This design was run with a modified .lib file in place of the original IHP SG13G2 PDK's. Gate delays, capacitances and power were changed (see the excerpt below), so these are not the results of the original IHP SG13G2. The PDK's .lef, .gds and wire RC files are unchanged.

==> src/rtl/sar_adc_multich.sv <==
// Multi-channel SAR ADC controller: single or scan request, optional 2^AVG_LOG2 averaging.
// Results leave as a one-cycle valid pulse tagged with the channel index.
//
// state   | meaning
// IDLE    | waiting for start, busy low
// SAMPLE  | capture the current channel input, arm the bit pointer at MSB
// CONVERT | one successive-approximation trial per cycle, MSB first
// DONE    | result/valid (and eoc on the last channel) visible, advance or finish
module sar_adc_multich #(
  parameter int N        = 10,
  parameter int CH       = 4,
  parameter int AVG_LOG2 = 0,
  parameter int TW       = 16,
  parameter int CHW      = (CH > 1) ? $clog2(CH) : 1
) (
  input  logic            clk_i,
  input  logic            reset_i,
  input  logic            start_i,
  input  logic            mode_i,
  input  logic [CHW-1:0]  ch_sel_i,
  input  logic [CH*N-1:0] vin_i,
  output logic [N-1:0]    dout_o,
  output logic [CHW-1:0]  dout_ch_o,
  output logic            dout_valid_o,
  output logic            eoc_o,
  output logic            busy_o,
  output logic [TW-1:0]   conv_time_o
);

  localparam int BW = (N > 1) ? $clog2(N) : 1;
  localparam int SW = N + AVG_LOG2;
  localparam int PW = (AVG_LOG2 > 0) ? AVG_LOG2 : 1;
  localparam logic [PW-1:0]  PASS_LAST = PW'((1 << AVG_LOG2) - 1);
  localparam logic [CHW-1:0] CH_LAST   = CHW'(CH - 1);
  localparam logic [TW-1:0]  CT_MAX    = {TW{1'b1}};

  typedef enum logic [1:0] {
    IDLE    = 2'd0,
    SAMPLE  = 2'd1,
    CONVERT = 2'd2,
    DONE    = 2'd3
  } state_t;

  state_t         state_q;
  logic           scan_q;
  logic [CHW-1:0] ch_q;
  logic [N-1:0]   sample_q;
  logic [N-1:0]   code_q;
  logic [BW-1:0]  bit_q;
  logic [SW-1:0]  sum_q;
  logic [PW-1:0]  pass_q;
  logic [TW-1:0]  cnt_q;
  logic [N-1:0]   dout_q;
  logic [CHW-1:0] dout_ch_q;
  logic           dout_valid_q;
  logic           eoc_q;
  logic           busy_q;
  logic [TW-1:0]  conv_time_q;

  logic [N-1:0]   vin_ch;
  logic [N-1:0]   bit_mask;
  logic [N-1:0]   trial;
  logic [N-1:0]   code_d;
  logic [SW-1:0]  sum_d;
  logic [TW-1:0]  cnt_d;
  logic [CHW-1:0] ch_start;
  logic           more_ch;

  always_comb begin
    vin_ch = '0;
    for (int k = 0; k < CH; k++) begin
      if (ch_q == CHW'(k)) vin_ch = vin_i[k*N +: N];
    end
    bit_mask = N'(1) << bit_q;
    trial    = code_q | bit_mask;
    code_d   = (sample_q >= trial) ? trial : code_q;
    sum_d    = sum_q + SW'(code_d);
    cnt_d    = (cnt_q == CT_MAX) ? cnt_q : cnt_q + TW'(1);
    // Out-of-range single-mode channels fold onto the highest channel.
    if (mode_i)                  ch_start = '0;
    else if (ch_sel_i > CH_LAST) ch_start = CH_LAST;
    else                         ch_start = ch_sel_i;
    more_ch  = scan_q && (ch_q != CH_LAST);
  end

  always_ff @(posedge clk_i or posedge reset_i) begin
    if (reset_i) begin
      state_q      <= IDLE;
      scan_q       <= 1'b0;
      ch_q         <= '0;
      sample_q     <= '0;
      code_q       <= '0;
      bit_q        <= '0;
      sum_q        <= '0;
      pass_q       <= '0;
      cnt_q        <= '0;
      dout_q       <= '0;
      dout_ch_q    <= '0;
      dout_valid_q <= 1'b0;
      eoc_q        <= 1'b0;
      busy_q       <= 1'b0;
      conv_time_q  <= '0;
    end else begin
      dout_valid_q <= 1'b0;
      eoc_q        <= 1'b0;
      if (busy_q) cnt_q <= cnt_d;
      case (state_q)
        IDLE: begin
          if (start_i) begin
            state_q <= SAMPLE;
            busy_q  <= 1'b1;
            scan_q  <= mode_i;
            ch_q    <= ch_start;
            cnt_q   <= TW'(1);
            sum_q   <= '0;
            pass_q  <= PASS_LAST;
          end
        end
        SAMPLE: begin
          sample_q <= vin_ch;
          code_q   <= '0;
          bit_q    <= BW'(N - 1);
          state_q  <= CONVERT;
        end
        CONVERT: begin
          code_q <= code_d;
          if (bit_q != '0) begin
            bit_q <= bit_q - BW'(1);
          end else begin
            sum_q <= sum_d;
            if (pass_q != '0) begin
              pass_q  <= pass_q - PW'(1);
              state_q <= SAMPLE;
            end else begin
              // Result registers load here so they are visible during DONE.
              state_q      <= DONE;
              dout_q       <= sum_d[SW-1:AVG_LOG2];
              dout_ch_q    <= ch_q;
              dout_valid_q <= 1'b1;
              eoc_q        <= !more_ch;
            end
          end
        end
        DONE: begin
          sum_q  <= '0;
          pass_q <= PASS_LAST;
          if (more_ch) begin
            ch_q    <= ch_q + CHW'(1);
            state_q <= SAMPLE;
          end else begin
            state_q     <= IDLE;
            busy_q      <= 1'b0;
            conv_time_q <= cnt_q;
          end
        end
        default: state_q <= IDLE;
      endcase
    end
  end

  assign dout_o       = dout_q;
  assign dout_ch_o    = dout_ch_q;
  assign dout_valid_o = dout_valid_q;
  assign eoc_o        = eoc_q;
  assign busy_o       = busy_q;
  assign conv_time_o  = conv_time_q;

endmodule

==> config.mk <==
export PLATFORM = ihp-sg13g2
export DESIGN_NAME = sar_adc_multich
export DESIGN_NICKNAME = d
export VERILOG_FILES = /design/src/rtl/sar_adc_multich.sv
export SDC_FILE = /design/constraint.sdc
export NUM_CORES = 1
export LEC_CHECK = 0
export BUFFER_PORTS_ARGS = -buffer_cell sg13g2_buf_2
export CORE_UTILIZATION = 58
export CTS_CLUSTER_SIZE = 6
export DETAILED_ROUTE_END_ITERATION = 8
export HOLD_SLACK_MARGIN = 0.12
export LIB_FILES = /design/modified/sg13g2_stdcell_typ_1p20V_25C.lib
export PLACE_DENSITY = 0.79
export SLEW_MARGIN = 0
export SYNTH_ARGS = -nofsm -noshare
export SYNTH_HDL_FRONTEND = slang
export SYNTH_SLANG_ARGS = --single-unit
==> constraint.sdc <==
create_clock -name clk_i -period 3.1 [get_ports clk_i]
set_input_delay 0.465 -clock clk_i [delete_from_list [all_inputs] [get_ports clk_i]]
set_output_delay 0.465 -clock clk_i [all_outputs]
set_load 0.01 [all_outputs]
==> ihp-sg13g2_excerpts/config.mk <==
# Some lines of ihp-sg13g2/config.mk
# The design's config.mk overrides what is set with ?=.
export DONT_USE_CELLS += \
sg13g2_lgcp_1 \
sg13g2_sighold \
sg13g2_slgcp_1 \
sg13g2_dfrbp_2
export IO_PLACER_V ?= Metal2
export IO_PLACER_H ?= Metal3
export CORE_MARGIN ?= 17.5
export PLACE_DENSITY ?= 0.65
export MIN_ROUTING_LAYER    ?= Metal2
export MAX_ROUTING_LAYER    ?= Metal5
==> ihp-sg13g2_excerpts/tech.lef <==
# Some lines of ihp-sg13g2/lef/sg13g2_tech.lef
LAYER Metal1
  TYPE ROUTING ;
  DIRECTION HORIZONTAL ;
  PITCH 0.42 ;
  WIDTH 0.16 ;
END Metal1
LAYER Metal2
  TYPE ROUTING ;
  DIRECTION VERTICAL ;
  PITCH 0.48 ;
  WIDTH 0.20 ;
END Metal2
LAYER Metal3
  TYPE ROUTING ;
  DIRECTION HORIZONTAL ;
  PITCH 0.42 ;
  WIDTH 0.20 ;
END Metal3
LAYER Metal4
  TYPE ROUTING ;
  DIRECTION VERTICAL ;
  PITCH 0.48 ;
  WIDTH 0.20 ;
END Metal4
LAYER Metal5
  TYPE ROUTING ;
  DIRECTION HORIZONTAL ;
  PITCH 0.42 ;
  WIDTH 0.20 ;
END Metal5
# Some lines of ihp-sg13g2/lef/sg13g2_stdcell.lef
SITE CoreSite
  CLASS CORE ;
  SIZE 0.48 BY 3.78 ;
END CoreSite
==> ihp-sg13g2_excerpts/setRC.tcl <==
# Some lines of ihp-sg13g2/setRC.tcl
# kohm/um and pF/um, for estimates until the routed wires are extracted.
set_layer_rc -layer Metal2 -resistance 2.53519E-03 -capacitance 1.69121E-04
set_layer_rc -layer Metal3 -resistance 1.54329E-03 -capacitance 1.82832E-04
set_layer_rc -layer Metal4 -resistance 6.31424E-04 -capacitance 1.66454E-04
set_layer_rc -layer Metal5 -resistance 6.84051E-04 -capacitance 8.57431E-05
set_wire_rc -signal -resistance 2.07259E-03 -capacitance 1.73072E-04
set_wire_rc -clock -resistance 2.48603E-03 -capacitance 1.44812E-04
==> ihp-sg13g2_excerpts/modified/cells.lib <==
/* Modified .lib (not the original IHP SG13G2 values) */
/* Excerpt of the modified library that the flow read. It holds, for a selection of cell families,
   the type with the most total area after synthesis (run 1). It also covers part of the worst setup
   path after synthesis (run 1). Some of that path's arcs have their delay table, with only the
   index points near the path's slews and loads. Where several tables fit an arc's edges, the
   slowest sets its delay; tables that set no delay on this path are left out. Further tables are
   examples, with their first few index points only. Other cells, attributes and tables are omitted.
   */
/* /design/modified/sg13g2_stdcell_typ_1p20V_25C.lib (modified) */
library (sg13g2_stdcell_typ_1p20V_25C) {
  delay_model : table_lookup;
  capacitive_load_unit (1,pf);
  leakage_power_unit : "1pW";
  time_unit : "1ns";
  voltage_unit : "1V";
  nom_voltage : 1.2;
  power_lut_template (POWER_7x7ds1) {
    variable_1 : input_transition_time;
    variable_2 : total_output_net_capacitance;
  }
  lu_table_template (TIMING_DELAY_7x7ds1) {
    variable_1 : input_net_transition;
    variable_2 : total_output_net_capacitance;
  }
  power_lut_template (passive_POWER_7x1ds1) {
    variable_1 : input_transition_time;
  }
  cell (sg13g2_a21oi_1) {
    area : 9.072;
    cell_leakage_power : 169.426;
    pin (Y) {
      direction : "output";
      function : "!((A1*A2)+B1)";
      max_capacitance : 0.3;
    }
    pin (A1) {
      direction : "input";
      capacitance : 0.00325503;
    }
    pin (A2) {
      direction : "input";
      capacitance : 0.00329345;
    }
    pin (B1) {
      direction : "input";
      capacitance : 0.00310855;
    }
  }
  cell (sg13g2_a221oi_1) {
    area : 14.5152;
    pin (Y) {
      direction : "output";
      function : "!((A1*A2)+(B1*B2)+C1)";
      max_capacitance : 0.3;
      timing () {
        related_pin : "A1";
        timing_sense : negative_unate;
        timing_type : combinational;
        when : "(A2 * B1 * !B2 * !C1)";
        cell_rise (TIMING_DELAY_7x7ds1) {
          index_1 ("0.0186, 0.0966, 0.174");
          index_2 ("0.001, 0.0234");
          values ( \
            "0.129216, 0.371893", \
            "0.163516, 0.408738", \
            "0.187321, 0.436511" \
          );
        }
      }
    }
    pin (A1) {
      direction : "input";
      capacitance : 0.00320387;
    }
    pin (A2) {
      direction : "input";
      capacitance : 0.00324267;
    }
    pin (B1) {
      direction : "input";
      capacitance : 0.00315849;
    }
    pin (B2) {
      direction : "input";
      capacitance : 0.00326224;
    }
    pin (C1) {
      direction : "input";
      capacitance : 0.00308437;
    }
  }
  cell (sg13g2_and2_1) {
    area : 9.072;
    cell_leakage_power : 213.296;
    pin (X) {
      direction : "output";
      function : "(A*B)";
      max_capacitance : 0.3;
      timing () {
        related_pin : "B";
        timing_sense : positive_unate;
        timing_type : combinational;
        cell_rise (TIMING_DELAY_7x7ds1) {
          index_1 ("0.0186, 0.0966, 0.174");
          index_2 ("0.001, 0.0234");
          values ( \
            "0.102045, 0.201178", \
            "0.146566, 0.246836", \
            "0.176918, 0.278914" \
          );
        }
      }
    }
    pin (A) {
      direction : "input";
      capacitance : 0.00251713;
    }
    pin (B) {
      direction : "input";
      capacitance : 0.00251076;
    }
  }
  cell (sg13g2_buf_1) {
    area : 7.2576;
    cell_leakage_power : 114.73;
    pin (X) {
      direction : "output";
      function : "A";
      max_capacitance : 0.3;
    }
    pin (A) {
      direction : "input";
      capacitance : 0.00230866;
    }
  }
  cell (sg13g2_buf_4) {
    area : 14.5152;
    pin (X) {
      direction : "output";
      function : "A";
      max_capacitance : 1.2;
      timing () {
        related_pin : "A";
        timing_sense : positive_unate;
        timing_type : combinational;
        cell_fall (TIMING_DELAY_7x7ds1) {
          index_1 ("0.0186, 0.0966");
          index_2 ("0.001, 0.0936");
          values ( \
            "0.0880469, 0.178571", \
            "0.140782, 0.232728" \
          );
        }
      }
    }
    pin (A) {
      direction : "input";
      capacitance : 0.00377619;
    }
  }
  cell (sg13g2_dfrbpq_1) {
    area : 48.9888;
    cell_leakage_power : 653.46;
    pin (Q) {
      direction : "output";
      function : "IQ";
      max_capacitance : 0.3;
      timing () {
        related_pin : "CLK";
        timing_sense : non_unate;
        timing_type : rising_edge;
        cell_rise (TIMING_DELAY_7x7ds1) {
          index_1 ("0.0186, 0.0966, 0.174");
          index_2 ("0.001, 0.0234");
          values ( \
            "0.143807, 0.203832", \
            "0.178372, 0.238926", \
            "0.201988, 0.26243" \
          );
        }
      }
    }
    pin (CLK) {
      direction : "input";
      capacitance : 0.00227114;
      internal_power () {
        rise_power (passive_POWER_7x1ds1) {
          index_1 ("0.0186, 0.0966");
          values ( \
            "0.0113782, 0.0109803" \
          );
        }
      }
    }
    pin (D) {
      direction : "input";
      capacitance : 0.00116409;
    }
    pin (RESET_B) {
      direction : "input";
      capacitance : 0.00417106;
    }
    ff (IQ,IQN) {
      clear : "RESET_B'";
      clocked_on : "CLK";
      next_state : "D";
    }
  }
  cell (sg13g2_inv_1) {
    area : 5.4432;
    cell_leakage_power : 68.6735;
    pin (Y) {
      direction : "output";
      function : "!(A)";
      max_capacitance : 0.3;
      timing () {
        related_pin : "A";
        timing_sense : negative_unate;
        timing_type : combinational;
        cell_rise (TIMING_DELAY_7x7ds1) {
          index_1 ("0.0186, 0.0966");
          index_2 ("0.001, 0.0234, 0.039");
          values ( \
            "0.0259115, 0.10697, 0.161453", \
            "0.0501901, 0.160498, 0.217151" \
          );
        }
      }
    }
    pin (A) {
      direction : "input";
      capacitance : 0.00235131;
    }
  }
  cell (sg13g2_mux2_1) {
    area : 18.144;
    cell_leakage_power : 391.679;
    pin (X) {
      direction : "output";
      function : "(!S*A0)+(S*A1)";
      max_capacitance : 0.3;
      timing () {
        related_pin : "A1";
        timing_sense : positive_unate;
        timing_type : combinational;
        cell_fall (TIMING_DELAY_7x7ds1) {
          index_1 ("0.0966, 0.174, 0.3294");
          index_2 ("0.001, 0.0234");
          values ( \
            "0.180145, 0.286212", \
            "0.213779, 0.32282", \
            "0.263963, 0.380512" \
          );
        }
      }
      internal_power () {
        related_pin : "S";
        rise_power (POWER_7x7ds1) {
          index_1 ("0.0186, 0.0966, 0.174");
          index_2 ("0.001, 0.0234, 0.039");
          values ( \
            "0.00989368, 0.0103085, 0.0103385", \
            "0.00979412, 0.0101879, 0.0102516", \
            "0.00976011, 0.0100768, 0.0101439" \
          );
        }
      }
    }
    pin (A0) {
      direction : "input";
      capacitance : 0.00291958;
    }
    pin (A1) {
      direction : "input";
      capacitance : 0.00302884;
    }
    pin (S) {
      direction : "input";
      capacitance : 0.00530283;
    }
  }
  cell (sg13g2_nand2_1) {
    area : 7.2576;
    cell_leakage_power : 84.4954;
    pin (Y) {
      direction : "output";
      function : "!(A*B)";
      max_capacitance : 0.3;
    }
    pin (A) {
      direction : "input";
      capacitance : 0.00323224;
    }
    pin (B) {
      direction : "input";
      capacitance : 0.00333549;
    }
  }
  cell (sg13g2_nand4_1) {
    area : 10.8864;
    pin (Y) {
      direction : "output";
      function : "!(A*B*C*D)";
      max_capacitance : 0.3;
      timing () {
        related_pin : "D";
        timing_sense : negative_unate;
        timing_type : combinational;
        cell_fall (TIMING_DELAY_7x7ds1) {
          index_1 ("0.0966, 0.174");
          index_2 ("0.001, 0.0234, 0.039");
          values ( \
            "0.155575, 0.414679, 0.59044", \
            "0.180895, 0.448213, 0.624744" \
          );
        }
      }
    }
    pin (A) {
      direction : "input";
      capacitance : 0.00321555;
    }
    pin (B) {
      direction : "input";
      capacitance : 0.00337158;
    }
    pin (C) {
      direction : "input";
      capacitance : 0.00339256;
    }
    pin (D) {
      direction : "input";
      capacitance : 0.00335926;
    }
  }
  cell (sg13g2_nor2_1) {
    area : 7.2576;
    cell_leakage_power : 87.8989;
    pin (Y) {
      direction : "output";
      function : "!(A+B)";
      max_capacitance : 0.3;
    }
    pin (A) {
      direction : "input";
      capacitance : 0.0022501;
    }
    pin (B) {
      direction : "input";
      capacitance : 0.0021601;
    }
  }
  cell (sg13g2_nor4_1) {
    area : 10.8864;
    pin (Y) {
      direction : "output";
      function : "!(A+B+C+D)";
      max_capacitance : 0.3;
      timing () {
        related_pin : "B";
        timing_sense : negative_unate;
        timing_type : combinational;
        cell_rise (TIMING_DELAY_7x7ds1) {
          index_1 ("0.0186, 0.0966, 0.174");
          index_2 ("0.001, 0.0234");
          values ( \
            "0.0921076, 0.313587", \
            "0.112909, 0.335409", \
            "0.12682, 0.352842" \
          );
        }
      }
    }
    pin (A) {
      direction : "input";
      capacitance : 0.00221019;
    }
    pin (B) {
      direction : "input";
      capacitance : 0.00222222;
    }
    pin (C) {
      direction : "input";
      capacitance : 0.00219952;
    }
    pin (D) {
      direction : "input";
      capacitance : 0.00209612;
    }
  }
  cell (sg13g2_o21ai_1) {
    area : 9.072;
    cell_leakage_power : 260.878;
    pin (Y) {
      direction : "output";
      function : "!((A1+A2)*B1)";
      max_capacitance : 0.3;
      timing () {
        related_pin : "A2";
        timing_sense : negative_unate;
        timing_type : combinational;
        cell_fall (TIMING_DELAY_7x7ds1) {
          index_1 ("0.0186, 0.0966");
          index_2 ("0.001, 0.0234");
          values ( \
            "0.0373563, 0.126989", \
            "0.0594373, 0.160304" \
          );
        }
      }
      internal_power () {
        related_pin : "B1";
        rise_power (POWER_7x7ds1) {
          index_1 ("0.0186, 0.0966, 0.174");
          index_2 ("0.001, 0.0234");
          values ( \
            "0.00119104, 0.00155222", \
            "0.00108318, 0.00138622", \
            "0.00118746, 0.00128449" \
          );
        }
      }
    }
    pin (A1) {
      direction : "input";
      capacitance : 0.00316926;
    }
    pin (A2) {
      direction : "input";
      capacitance : 0.00314016;
    }
    pin (B1) {
      direction : "input";
      capacitance : 0.00301705;
    }
  }
  cell (sg13g2_or2_1) {
    area : 9.072;
    cell_leakage_power : 170.045;
    pin (X) {
      direction : "output";
      function : "(A+B)";
      max_capacitance : 0.3;
      timing () {
        related_pin : "B";
        timing_sense : positive_unate;
        timing_type : combinational;
        cell_fall (TIMING_DELAY_7x7ds1) {
          index_1 ("0.0186, 0.0966, 0.174");
          index_2 ("0.001, 0.0234");
          values ( \
            "0.0670927, 0.11762", \
            "0.0920221, 0.143224", \
            "0.109703, 0.162087" \
          );
        }
      }
    }
    pin (A) {
      direction : "input";
      capacitance : 0.00229594;
    }
    pin (B) {
      direction : "input";
      capacitance : 0.00213632;
    }
  }
  cell (sg13g2_xnor2_1) {
    area : 14.5152;
    cell_leakage_power : 241.511;
    pin (Y) {
      direction : "output";
      function : "!(A^B)";
      max_capacitance : 0.3;
      timing () {
        related_pin : "A";
        timing_sense : non_unate;
        timing_type : combinational;
        cell_rise (TIMING_DELAY_7x7ds1) {
          index_1 ("0.0186, 0.0966, 0.174");
          index_2 ("0.001, 0.0234, 0.039");
          values ( \
            "0.0565719, 0.193872, 0.287401", \
            "0.0852153, 0.227326, 0.321234", \
            "0.103009, 0.256222, 0.350941" \
          );
        }
      }
    }
    pin (A) {
      direction : "input";
      capacitance : 0.00421634;
    }
    pin (B) {
      direction : "input";
      capacitance : 0.00381623;
    }
  }
}
(results with the modified .lib)
# ---- Word level (Yosys, flattened, before mapping)
# Cells that the tools add are included.
# W data, S select, Z words.
dict set report op_classes {
  n_addsub 5
  order_cmp 1
  n_eq_ne 13
  n_shift 1
  muxes 37
  n_bitwise 4
  n_reduce_logical 16
}
# op n
set op_table {}
lappend op_table {{$mux W10} 7}
lappend op_table {{$mux W16} 4}
lappend op_table {{$pmux W10 S3} 1}
lappend op_table {{$pmux W10 S2} 1}
lappend op_table {{$add A16 B1 Y16 const B} 1}
lappend op_table {{$eq A16 B16 Y1 const B} 1}
lappend op_table {{$mux W1} 12}
lappend op_table {{$mux W2} 6}
lappend op_table {{$ne A2 B2 Y1 const B} 6}
lappend op_table {{$reduce_and A3 Y1} 4}
lappend op_table {{$add A10 B10 Y10} 1}
lappend op_table {{$ge A10 B10 Y1} 1}
lappend op_table {{$or A10 B10 Y10} 1}
lappend op_table {{$shl A1 B4 Y10 const A} 1}
lappend op_table {{$eq A2 B2 Y1 const B} 4}
lappend op_table {{$pmux W2 S4} 1}
lappend op_table {{$pmux W4 S2} 1}
lappend op_table {{$reduce_and A2 Y1} 4}
lappend op_table {{$eq A2 B1 Y1 const B} 2}
lappend op_table {{$logic_not A2 Y1} 2}
lappend op_table {{$mux W4} 1}
lappend op_table {{$pmux W2 S2} 1}
lappend op_table {{$reduce_bool A2 Y1} 2}
lappend op_table {{$reduce_bool A4 Y1} 1}
lappend op_table {{9 further kinds} 11}
dict set report totals {
  reg_bits 87
}

# ---- Depth between registers and ports, before layout
# Gate-level depths: netlist (run 1).
dict set report logic_depth {
  word_depth 7
  depth_mapped 17
  ltp_nobuf 12
}

# ---- Least setup slack after synthesis (run 1)
# OpenSTA, ideal clock, no wires.
dict set report synth_path {
  path_type {reg-to-reg}
  startpoint {register bit_q[2]}
  endpoint {register dout_q[8] (netlist: dout_o[8])}
  setup_ns 0.117
  arrival_ns 2.515
  t_required_ns 2.983
  slack_ns 0.468
  stages_incl_launch_ff 18
  n_path_buf 5
  synth_period_minus_slack_ns 2.632
  path_cell_list {dfrbpq_1 buf_8 and2_1 buf_8 a21o_2 a22oi_1 a221oi_1 buf_4 o21ai_1 or2_1 buf_2 and3_1 nor4_1 a221oi_1 buf_4 a221oi_1 nand4_1 mux2_1}
}
dict set report synth_between {
  elab_chain_len 5
}
# item line_no
set synth_rtl {}
lappend synth_rtl {{start: declaration} 49} ;# logic [BW-1:0] bit_q;
lappend synth_rtl {{start signal: assignment} 122} ;# bit_q <= BW'(N - 1);
lappend synth_rtl {{start signal: assignment} 128} ;# bit_q <= bit_q - BW'(1);
lappend synth_rtl {{$shl A1 B4 Y10} 74} ;# bit_mask = N'(1) << bit_q;
lappend synth_rtl {{$or A10 B10 Y10} 75} ;# trial = code_q | bit_mask;
lappend synth_rtl {{$ge A10 B10 Y1} 76} ;# code_d = (sample_q >= trial) ? trial : code_q;
lappend synth_rtl {{$mux W10} 76}
lappend synth_rtl {{$add A10 B10 Y10} 77} ;# sum_d = sum_q + SW'(code_d);
lappend synth_rtl {{end signal: assignment} 137} ;# dout_q <= sum_d[SW-1:AVG_LOG2];
lappend synth_rtl {{end: declaration} 53} ;# logic [N-1:0] dout_q;
# Parallel ways exist; a longest one is shown, timed or not.
# A chain may end at the register's enable or synchronous reset.

# ---- Worst setup path in the final report (run 1)
# Same ends and word-level chain as after synthesis.

# ---- The excerpt's cells in the synthesized netlist (run 1)
# cell_type n area_um2
set synth_cell_usage {}
lappend synth_cell_usage {dfrbpq_1 86 4213.0}
lappend synth_cell_usage {mux2_1 31 562.5}
lappend synth_cell_usage {o21ai_1 62 562.5}
lappend synth_cell_usage {nand2_1 55 399.2}
lappend synth_cell_usage {a21oi_1 35 317.5}
lappend synth_cell_usage {nor2_1 34 246.8}
lappend synth_cell_usage {buf_1 27 196.0}
lappend synth_cell_usage {xnor2_1 13 188.7}
lappend synth_cell_usage {and2_1 16 145.2}
lappend synth_cell_usage {inv_1 26 141.5}
lappend synth_cell_usage {a221oi_1 8 116.1}
lappend synth_cell_usage {nand4_1 9 98.0}
lappend synth_cell_usage {nor4_1 9 98.0}
lappend synth_cell_usage {buf_4 5 72.6}
lappend synth_cell_usage {or2_1 6 54.4}
lappend synth_cell_usage {{types not in the excerpt (21)} 145 1930.1}
lappend synth_cell_usage {{all cells} 567 9341.9}

# ---- Worst setup path after synthesis (run 1), arc by arc
# OpenSTA, ideal clock, no wires.
dict set report synth_path_start {
  path_type {reg-to-reg}
  launch_clk_at_ns 0.0000
}
# cell_type pins edges input_transition_ns load_cap_pF arc_delay_ns t_out_ns
set synth_path_arcs {}
lappend synth_path_arcs {dfrbpq_1 {CLK -> Q} {rise -> rise} 0.0000 0.0089 0.1566 0.1566}
lappend synth_path_arcs {buf_8 {A -> X} {rise -> rise} 0.0436 0.0262 0.1098 0.2665}
lappend synth_path_arcs {and2_1 {B -> X} {rise -> rise} 0.0390 0.0089 0.1486 0.4151}
lappend synth_path_arcs {buf_8 {A -> X} {rise -> rise} 0.0716 0.0196 0.1254 0.5405}
lappend synth_path_arcs {a21o_2 {A2 -> X} {rise -> rise} 0.0363 0.0082 0.1331 0.6736}
lappend synth_path_arcs {a22oi_1 {B1 -> Y} {rise -> fall} 0.0431 0.0032 0.0688 0.7424}
lappend synth_path_arcs {a221oi_1 {B2 -> Y} {fall -> rise} 0.0652 0.0039 0.1826 0.9250}
lappend synth_path_arcs {buf_4 {A -> X} {rise -> rise} 0.1458 0.0262 0.2153 1.1403}
lappend synth_path_arcs {o21ai_1 {A2 -> Y} {rise -> fall} 0.0680 0.0021 0.0560 1.1963}
lappend synth_path_arcs {or2_1 {B -> X} {fall -> fall} 0.0348 0.0026 0.0760 1.2723}
lappend synth_path_arcs {buf_2 {A -> X} {fall -> fall} 0.0212 0.0273 0.1376 1.4100}
lappend synth_path_arcs {and3_1 {C -> X} {fall -> fall} 0.0759 0.0045 0.1536 1.5635}
lappend synth_path_arcs {nor4_1 {B -> Y} {fall -> rise} 0.0414 0.0033 0.1213 1.6848}
lappend synth_path_arcs {a221oi_1 {B2 -> Y} {rise -> fall} 0.1008 0.0036 0.1127 1.7975}
lappend synth_path_arcs {buf_4 {A -> X} {fall -> fall} 0.0945 0.0232 0.1615 1.9589}
lappend synth_path_arcs {a221oi_1 {A1 -> Y} {fall -> rise} 0.0491 0.0035 0.1698 2.1287}
lappend synth_path_arcs {nand4_1 {D -> Y} {rise -> fall} 0.1430 0.0030 0.1941 2.3229}
lappend synth_path_arcs {mux2_1 {A1 -> X} {fall -> fall} 0.1221 0.0012 0.1921 2.5149}
dict set report synth_path_end {
  arrival_ns 2.5149
  t_required_ns 2.9830
  slack_ns 0.4680
}

(results with the modified .lib)
==> impl_results.md, run 1 <==
* GR Util Metal2 at roughly 25%
* Overflow after GRT at 0
* Clock power share at about 14%
* Reg2Reg Setup Slack at a little over 0.05 ns
* Vias in the first global route at 4434
* RSZ-0062 raised after global routing: yes
* Max-cap violations at 0
* Hpwl dp at between 10000 and 15000 um
* Required time of the critical path at about 3.5 ns
* Arrival time worst endpoint at roughly 3.4 ns
* Clock skew at ~0.0073 ns
* Syn nets at 613
* Hold/Removal Path Class: in2reg
* DRC at 0
* Post-DRT Antenna Nets at 0
* Die Height at 162 um
* Final Cycle Share at between 90% and 100%
* Peak VDD IR at about 7000 uV
* Ranking of synthesized cells by area: dfrbpq_1 45%, mux2_1 6.0%, o21ai_1 6.0%
* Dpl ws at -0.0185 ns
* Commonest non-fill, non-tap cells in the layout: 82 x dfrbpq_1, 80 x buf_2, 63 x buf_1
* Post-layout min period at approximately 3.0 ns
* Starting Density at between 50% and 60%
* Simple-Gate Fraction of Synth Area at between 20% and 30%
* Post-route cell area at 10600 sq um
* Nets@finish at 730
* Power, Total at ~4.6 mW
* Placed Cells incl. Taps at roughly 640
* Setup crit end kind: flip-flop
* H-tree levels at 4
* CP Launch Type: flip-flop
* Gr usage total at under 10%
* CTS sink count at between 80 and 90
* Power Dens Cells at about 440 nW/um^2
* Number of port buffers at 76
* Area share of the largest cell type after synthesis at around 45%
* Compound-Gate Fraction of Synth Area at between 10% and 20%
* Register area share after synthesis at 45.1%
* Leak Pwr at between 400 and 500 nW
* Syn-to-layout area delta at 13.0%
* Combinational family with the most area after synthesis: simple AND/OR/NAND/NOR gates
* WL final at approximately 18000 um
* CTS buffer count at 17
* Comb pwr share at roughly 36%
* CP max FO at 8
* Setup Viol. Count Final at 0
* Psw at about 1.4 mW
* Failing checks: max-fanout violations
* Hold depth at 3
* Switching fraction of total power at between 30% and 40%
* GRT Max-Usage Layer: Metal2
* Setup CP Type: reg2reg
* Clock Pin Slew Worst Setup and Hold Paths at about 0.050 ns
* Initial antenna violation count at 0
* Outcome: complete, but fails checks
* Slew HR at approximately three quarters
* Placed cell area at a little under 10000 sq um
* Largest net degree at the start of global routing at 17
* Final hold vios at 0
* Site row count at 33
* Pre-Repair DR Iteration Count at 5
* CTS tree: built
* Post-synthesis mux area share at about a tenth
* Routed len/inst at ~27 um
* Internal power at 3.22 mW
* Core Region at between 15000 and 20000 sq um
* F_max at 0.328 GHz
* Pins over their slew limit at 0
* # IOs at just under 80
* Vias per std cell at roughly 6.6
* Sequential power share at between 40% and 50%
* Metal3 GRT Util at between 10 and 15%
* Max-fanout violation count at 1
* CTS root buf: buf_4
* Yosys top cell by area: dfrbpq_1
* CTS max path bufs at 2
* R2r worst-path depth at 13
* Distinct cells, synth at 36
* Worst-Margin Slew at ~0.60 ns
* Tap cell count at 0
* Post-synthesis cell area at 9340 sq um
* Warnings from Yosys at 1
* Die Width at between 150 and 200 um
* Seq cells post-synth at 86
* Most common cell after layout, fill and taps aside: dfrbpq_1
* Syn Area/Cell at between 15 and 20 sq um
* Final estimated routing congestion in global placement at 0.565
* # diodes at 0
* Vias at 4585
* Xor and xnor area share after synthesis at just under 3%
* Final worst setup slack at approximately 0.052 ns
* Global-route wire length before repair at ~29000 um
* Non-filler cells, final at a little under 700
* Die area at around 26000 sq um
* Layout cell share with drive strength beyond 1 at between 10% and 20%
* Metal4 Track Usage GR at less than 1%
* Worst-Skew Late Latency at about 0.5 ns
* Cells after Synth at between 500 and 600
* DR iter-0 viols at between 300 and 400
* Fillcell total at 740
==> registers in the layout, indices dropped and copies added (netlist names) <==
register      flops
bit_q             4
busy_o            1
ch_q              2
cnt_q            16
code_q           10
conv_time_o      16
dout_ch_o         2
dout_o           10
dout_valid_o      1
eoc_o             1
sample_q         10
scan_q            1
state_q           2
sum_q            10
==> kinds of logic (layout without fill, tap and decap cells) <==
family                 Yosys count  count (layout)
AO/OA/AOI/OAI                  131             131
multiplexers                    41              41
XOR/XNOR                        19              19
buffers and inverters           72             197
AND/OR/NAND/NOR                218             218
flip-flops                      86              86
==> what timing repair did <==
item,in CTS,in global routing
pin swaps,2,18
setup buffers,3,21
setup endpoints to repair,1,9
hold buffers,0,0
resized for setup,0,19
==> metrics by stage <==
| stage | TNS (ns) | hold slack (ns) | util [%] |
|---|---|---|---|
| 3_5_place_dp | -0.0185 | 0.277 | 62.6 |
| 6_report | 0 | 0.184 | 67.0 |
| 3_3_place_gp | 0 | 0.272 | 62.6 |
| 5_1_grt | -0.366 | 0.156 | 67.0 |
| 4_1_cts | 0 | 0.161 | 65.6 |
| 2_1_floorplan | 0 | 0.268 | - |
==> routing by layer <==
metal,up-vias,wire length [um]
Metal3,174,7360
Metal2,2094,9950
Metal4,6,994
Metal5,-,54
Metal1,2311,-
==> worst max-delay path: stages (launching register included) <==
cell	delay [ns]
dfrbpq_2	0.22
and2_2	0.22
a21o_2	0.17
a22oi_1	0.09
a221oi_1	0.37
buf_1	0.21
o21ai_1	0.09
o21ai_1	0.26
a21oi_2	0.16
a21oi_2	0.10
a221oi_1	0.28
a221oi_1	0.29
nand4_1	0.25
mux2_1	0.22
==> area by class of cell <==
class                      count  area, sq um  area share, %
inverter                      26          142           1.34
clock buffer                  17          392           3.71
sequential                    86         4220           40.0
multi-input combinational    409         4540           43.0
clock inverter                10         54.4          0.516
timing repair buffer         144         1210           11.4
==> synthesized netlist by cell type, drive strengths merged <==
cell type and n:
mux4 10, nand3 21, xnor2 13, or4 3, a21oi 37, nand4 9
xor2 6, nor3 20, and2 16, or3 3, a221oi 8, and4 3
o21ai 62, or2 6, inv 26, and3 5, nor2 35, dfrbpq 86
nor4 11, nand2 57, buf 46, a22oi 11, nor2b 11, mux2 31
nand3b 3, a21o 13, nand2b 15
==> worst paths after layout <==
check,to,start
setup / recovery,dout_o[8],bit_q[2]
hold / removal,ch_q[1],ch_sel_i[1]
setup reg to reg,dout_o[8],bit_q[2]
hold reg to reg,dout_o[0],dout_o[0]
max in group asynchronous,state_q[1],reset_i
min in group asynchronous,conv_time_o[7],reset_i
==> power groups by stage <==
stage                     clock, mW  sequential, mW  combinational (mW)
after global routing          0.711            2.35                1.87
final                         0.651            2.31                1.68
after floorplan                   0            2.28                1.23
after CTS                     0.663            2.30                1.57
after detailed placement          0            2.33                1.56
after global placement            0            2.31                1.51
(Power assumes the default switching activity.)
==> run 2: changes to the inputs <==
Settings changed: CELL_PAD_IN_SITES_DETAIL_PLACEMENT set to 0, CELL_PAD_IN_SITES_GLOBAL_PLACEMENT set to 1, CORE_UTILIZATION 58 to 50, HOLD_SLACK_MARGIN 0.12 to unset, PLACE_DENSITY 0.79 to 0.84.
Clock period 3.1 ns to 3.8 ns, I/O delays scaled along.
(results with the modified .lib)
==> impl_results.md, run 2 (synthesis gave the netlist of run 1 again) <==
* DRC at 0
* # IOs at 77
* Crit-path most repeated cell: a221oi_1
* Sequential power share at between 50% and 60%
* Setup CP Type: reg2reg
* Final hold vios at 0
* Post-layout min period at 3.26 ns
* # diodes at 0
* Finished Core Util at between 50% and 60%
* CTS sink count at 86
* Leak Pwr at around 630 nW
* Global-route wire length before repair at around 28000 um
* CTS max path bufs at 2
* Final Cycle Share at 85.9%
* Overflow after GRT at 0
* Max-cap violations at 0
* F_max at around 0.31 GHz
* Setup TNS at 0 ns
* Pins over their slew limit at 0
* Die area at ~29000 sq um
* Commonest non-fill, non-tap cells in the layout: 86 x dfrbpq_1, 77 x buf_2, 62 x o21ai_1
* Gr usage total at slightly above 8%
* Power Dens Cells at around 360 nW/um^2
* Internal power at 2.57 mW
* Vias per std cell at 6.59
* Clock skew at 0.00855 ns
* Die Height at 172 um
* Final estimated routing congestion in global placement at between 0.5 and 0.6
* Largest net degree at the start of global routing at 17
* Routed len/inst at 26.3 um
* Power, Total at approximately 3.7 mW
* Starting Density at about half
* CTS root buf: buf_4
* Most common cell after layout, fill and taps aside: dfrbpq_1
* Nets@finish at between 700 and 800
* Hold buffer count at cts at 0
* Largest stage delay on the critical path at roughly 0.55 ns
* Critical R2R Launch: bit_q[0]
* Vias at between 4000 and 5000
* Setup Viol. Count Final at 0
* R2r worst-path depth at 13
* Slowest cell on crit path: a221oi_1
* Setup crit end kind: flip-flop
* Initial antenna violation count at 0
* Resized cells post-CTS at 0
* Number of port buffers at 76
* Core Region at roughly 18000 sq um
* CTS buffer count at 17
* Post-DRT Antenna Nets at 0
* Worst-Margin Slew at about 0.64 ns
* Layout cell share with drive strength beyond 1 at between 10% and 20%
* Comb pwr share at about a third
* H-tree levels at 4
* HP Start: dout_o[1]
* Arrival time worst endpoint at around 3.7 ns
* Syn-to-layout area delta at 10.1%
* CP startpoint: bit_q[0]
* DR iter-0 viols at approximately 310
* Hold/Removal Path Class: reg2reg
* Peak VDD IR at between 5000 and 6000 uV
* Cell breakdown of the critical path: nor2_1 > buf_1 > a21o_1 > a22oi_1 > a221oi_1 > o21ai_1 > o21ai_1 > a21oi_2 > a21oi_1 > a221oi_1 > a221oi_1 > nand4_1 > mux2_1
* Required time of the critical path at 4.20 ns
* Die Width at around 170 um
* Switching fraction of total power at 30.3%
* Postcts setup bufs at 0
* Outcome: complete, but fails checks
* WL final at 17500 um
* Worst-Skew Late Latency at just over 0.5 ns
* Clock power share at 14.5%
* CTS tree: built
* Vias in the first global route at around 4400
* Clock Pin Slew Worst Setup and Hold Paths at approximately 0.06 ns
* Max-fanout violation count at 1
* RSZ-0062 raised after global routing: no
* Psw at 1.12 mW
* Site row count at 35
* Failing checks: max-fanout violations
* CP max FO at 8
* Hold depth at 2
* Tap cell count at 0
* Slew HR at about three quarters
* Hpwl dp at roughly 14000 um
* Pre-Repair DR Iteration Count at 4
* CP Launch Type: flip-flop
==> run 2: cell count changes in the layout (fill, tap and decap cells not counted), sizes merged <==
cell and delta:
buf -26
==> run 2: metal layers <==
| metal | share of wire, % | up-vias | track usage (%) | wire length (um) |
|---|---|---|---|---|
| Metal5 | 0.12 | - | 0 | 21 |
| Metal4 | 2.9 | 9 | 0.231 | 516 |
| Metal3 | 43 | 116 | 12.9 | 7540 |
| Metal2 | 54 | 2008 | 20.8 | 9440 |
| Metal1 | - | 2254 | - | - |
==> run 2: layout make-up <==
cell class                      instances  area, sq um
Clock inverter                         10         54.4
Multi-Input combinational cell        409         4490
Inverter                               26          142
Fill cell                             969         7750
Clock buffer                           17          392
Timing Repair Buffer                  118          996
Sequential cell                        86         4210
==> run 2: worst paths after layout <==
kind                             end  slack, ns
min                        dout_o[1]       0.29
max reg2reg                dout_o[8]       0.54
min reg2reg                dout_o[1]       0.29
max                        dout_o[8]       0.54
max in group asynchronous   bit_q[3]       2.35
min in group asynchronous  dout_o[6]       0.48
==> run 2: power by group through the flow <==
stage	Combinational [mW]	Clock (mW)	Sequential, mW
final	1.27	0.534	1.88
after global routing	1.42	0.585	1.91
after CTS	1.27	0.549	1.88
after detailed placement	1.26	0	1.90
after global placement	1.24	0	1.89
after floorplan	1.00	0	1.86
==> run 2: worst max-delay path: cells and delay by family (launching register included) <==
family / cells / cell delay (ns)
buffers and inverters: 1 / 0.23
multiplexers: 1 / 0.21
AND/OR/NAND/NOR: 2 / 0.38
flip-flops: 1 / 0.22
AO/OA/AOI/OAI: 9 / 2.10
==> run 2: metrics by stage <==
step / std cells / instance area [sq um] / hold slack, ns / setup slack [ns]
4_1_cts: 666 / 10300 / 0.282 / 0.623
6_report: 666 / 10300 / 0.286 / 0.537
3_3_place_gp: 639 / 9840 / 0.270 / 0.771
2_1_floorplan: 567 / 9340 / 0.268 / 1.17
3_5_place_dp: 639 / 9840 / 0.275 / 0.635
5_1_grt: 666 / 10300 / 0.276 / 0.251
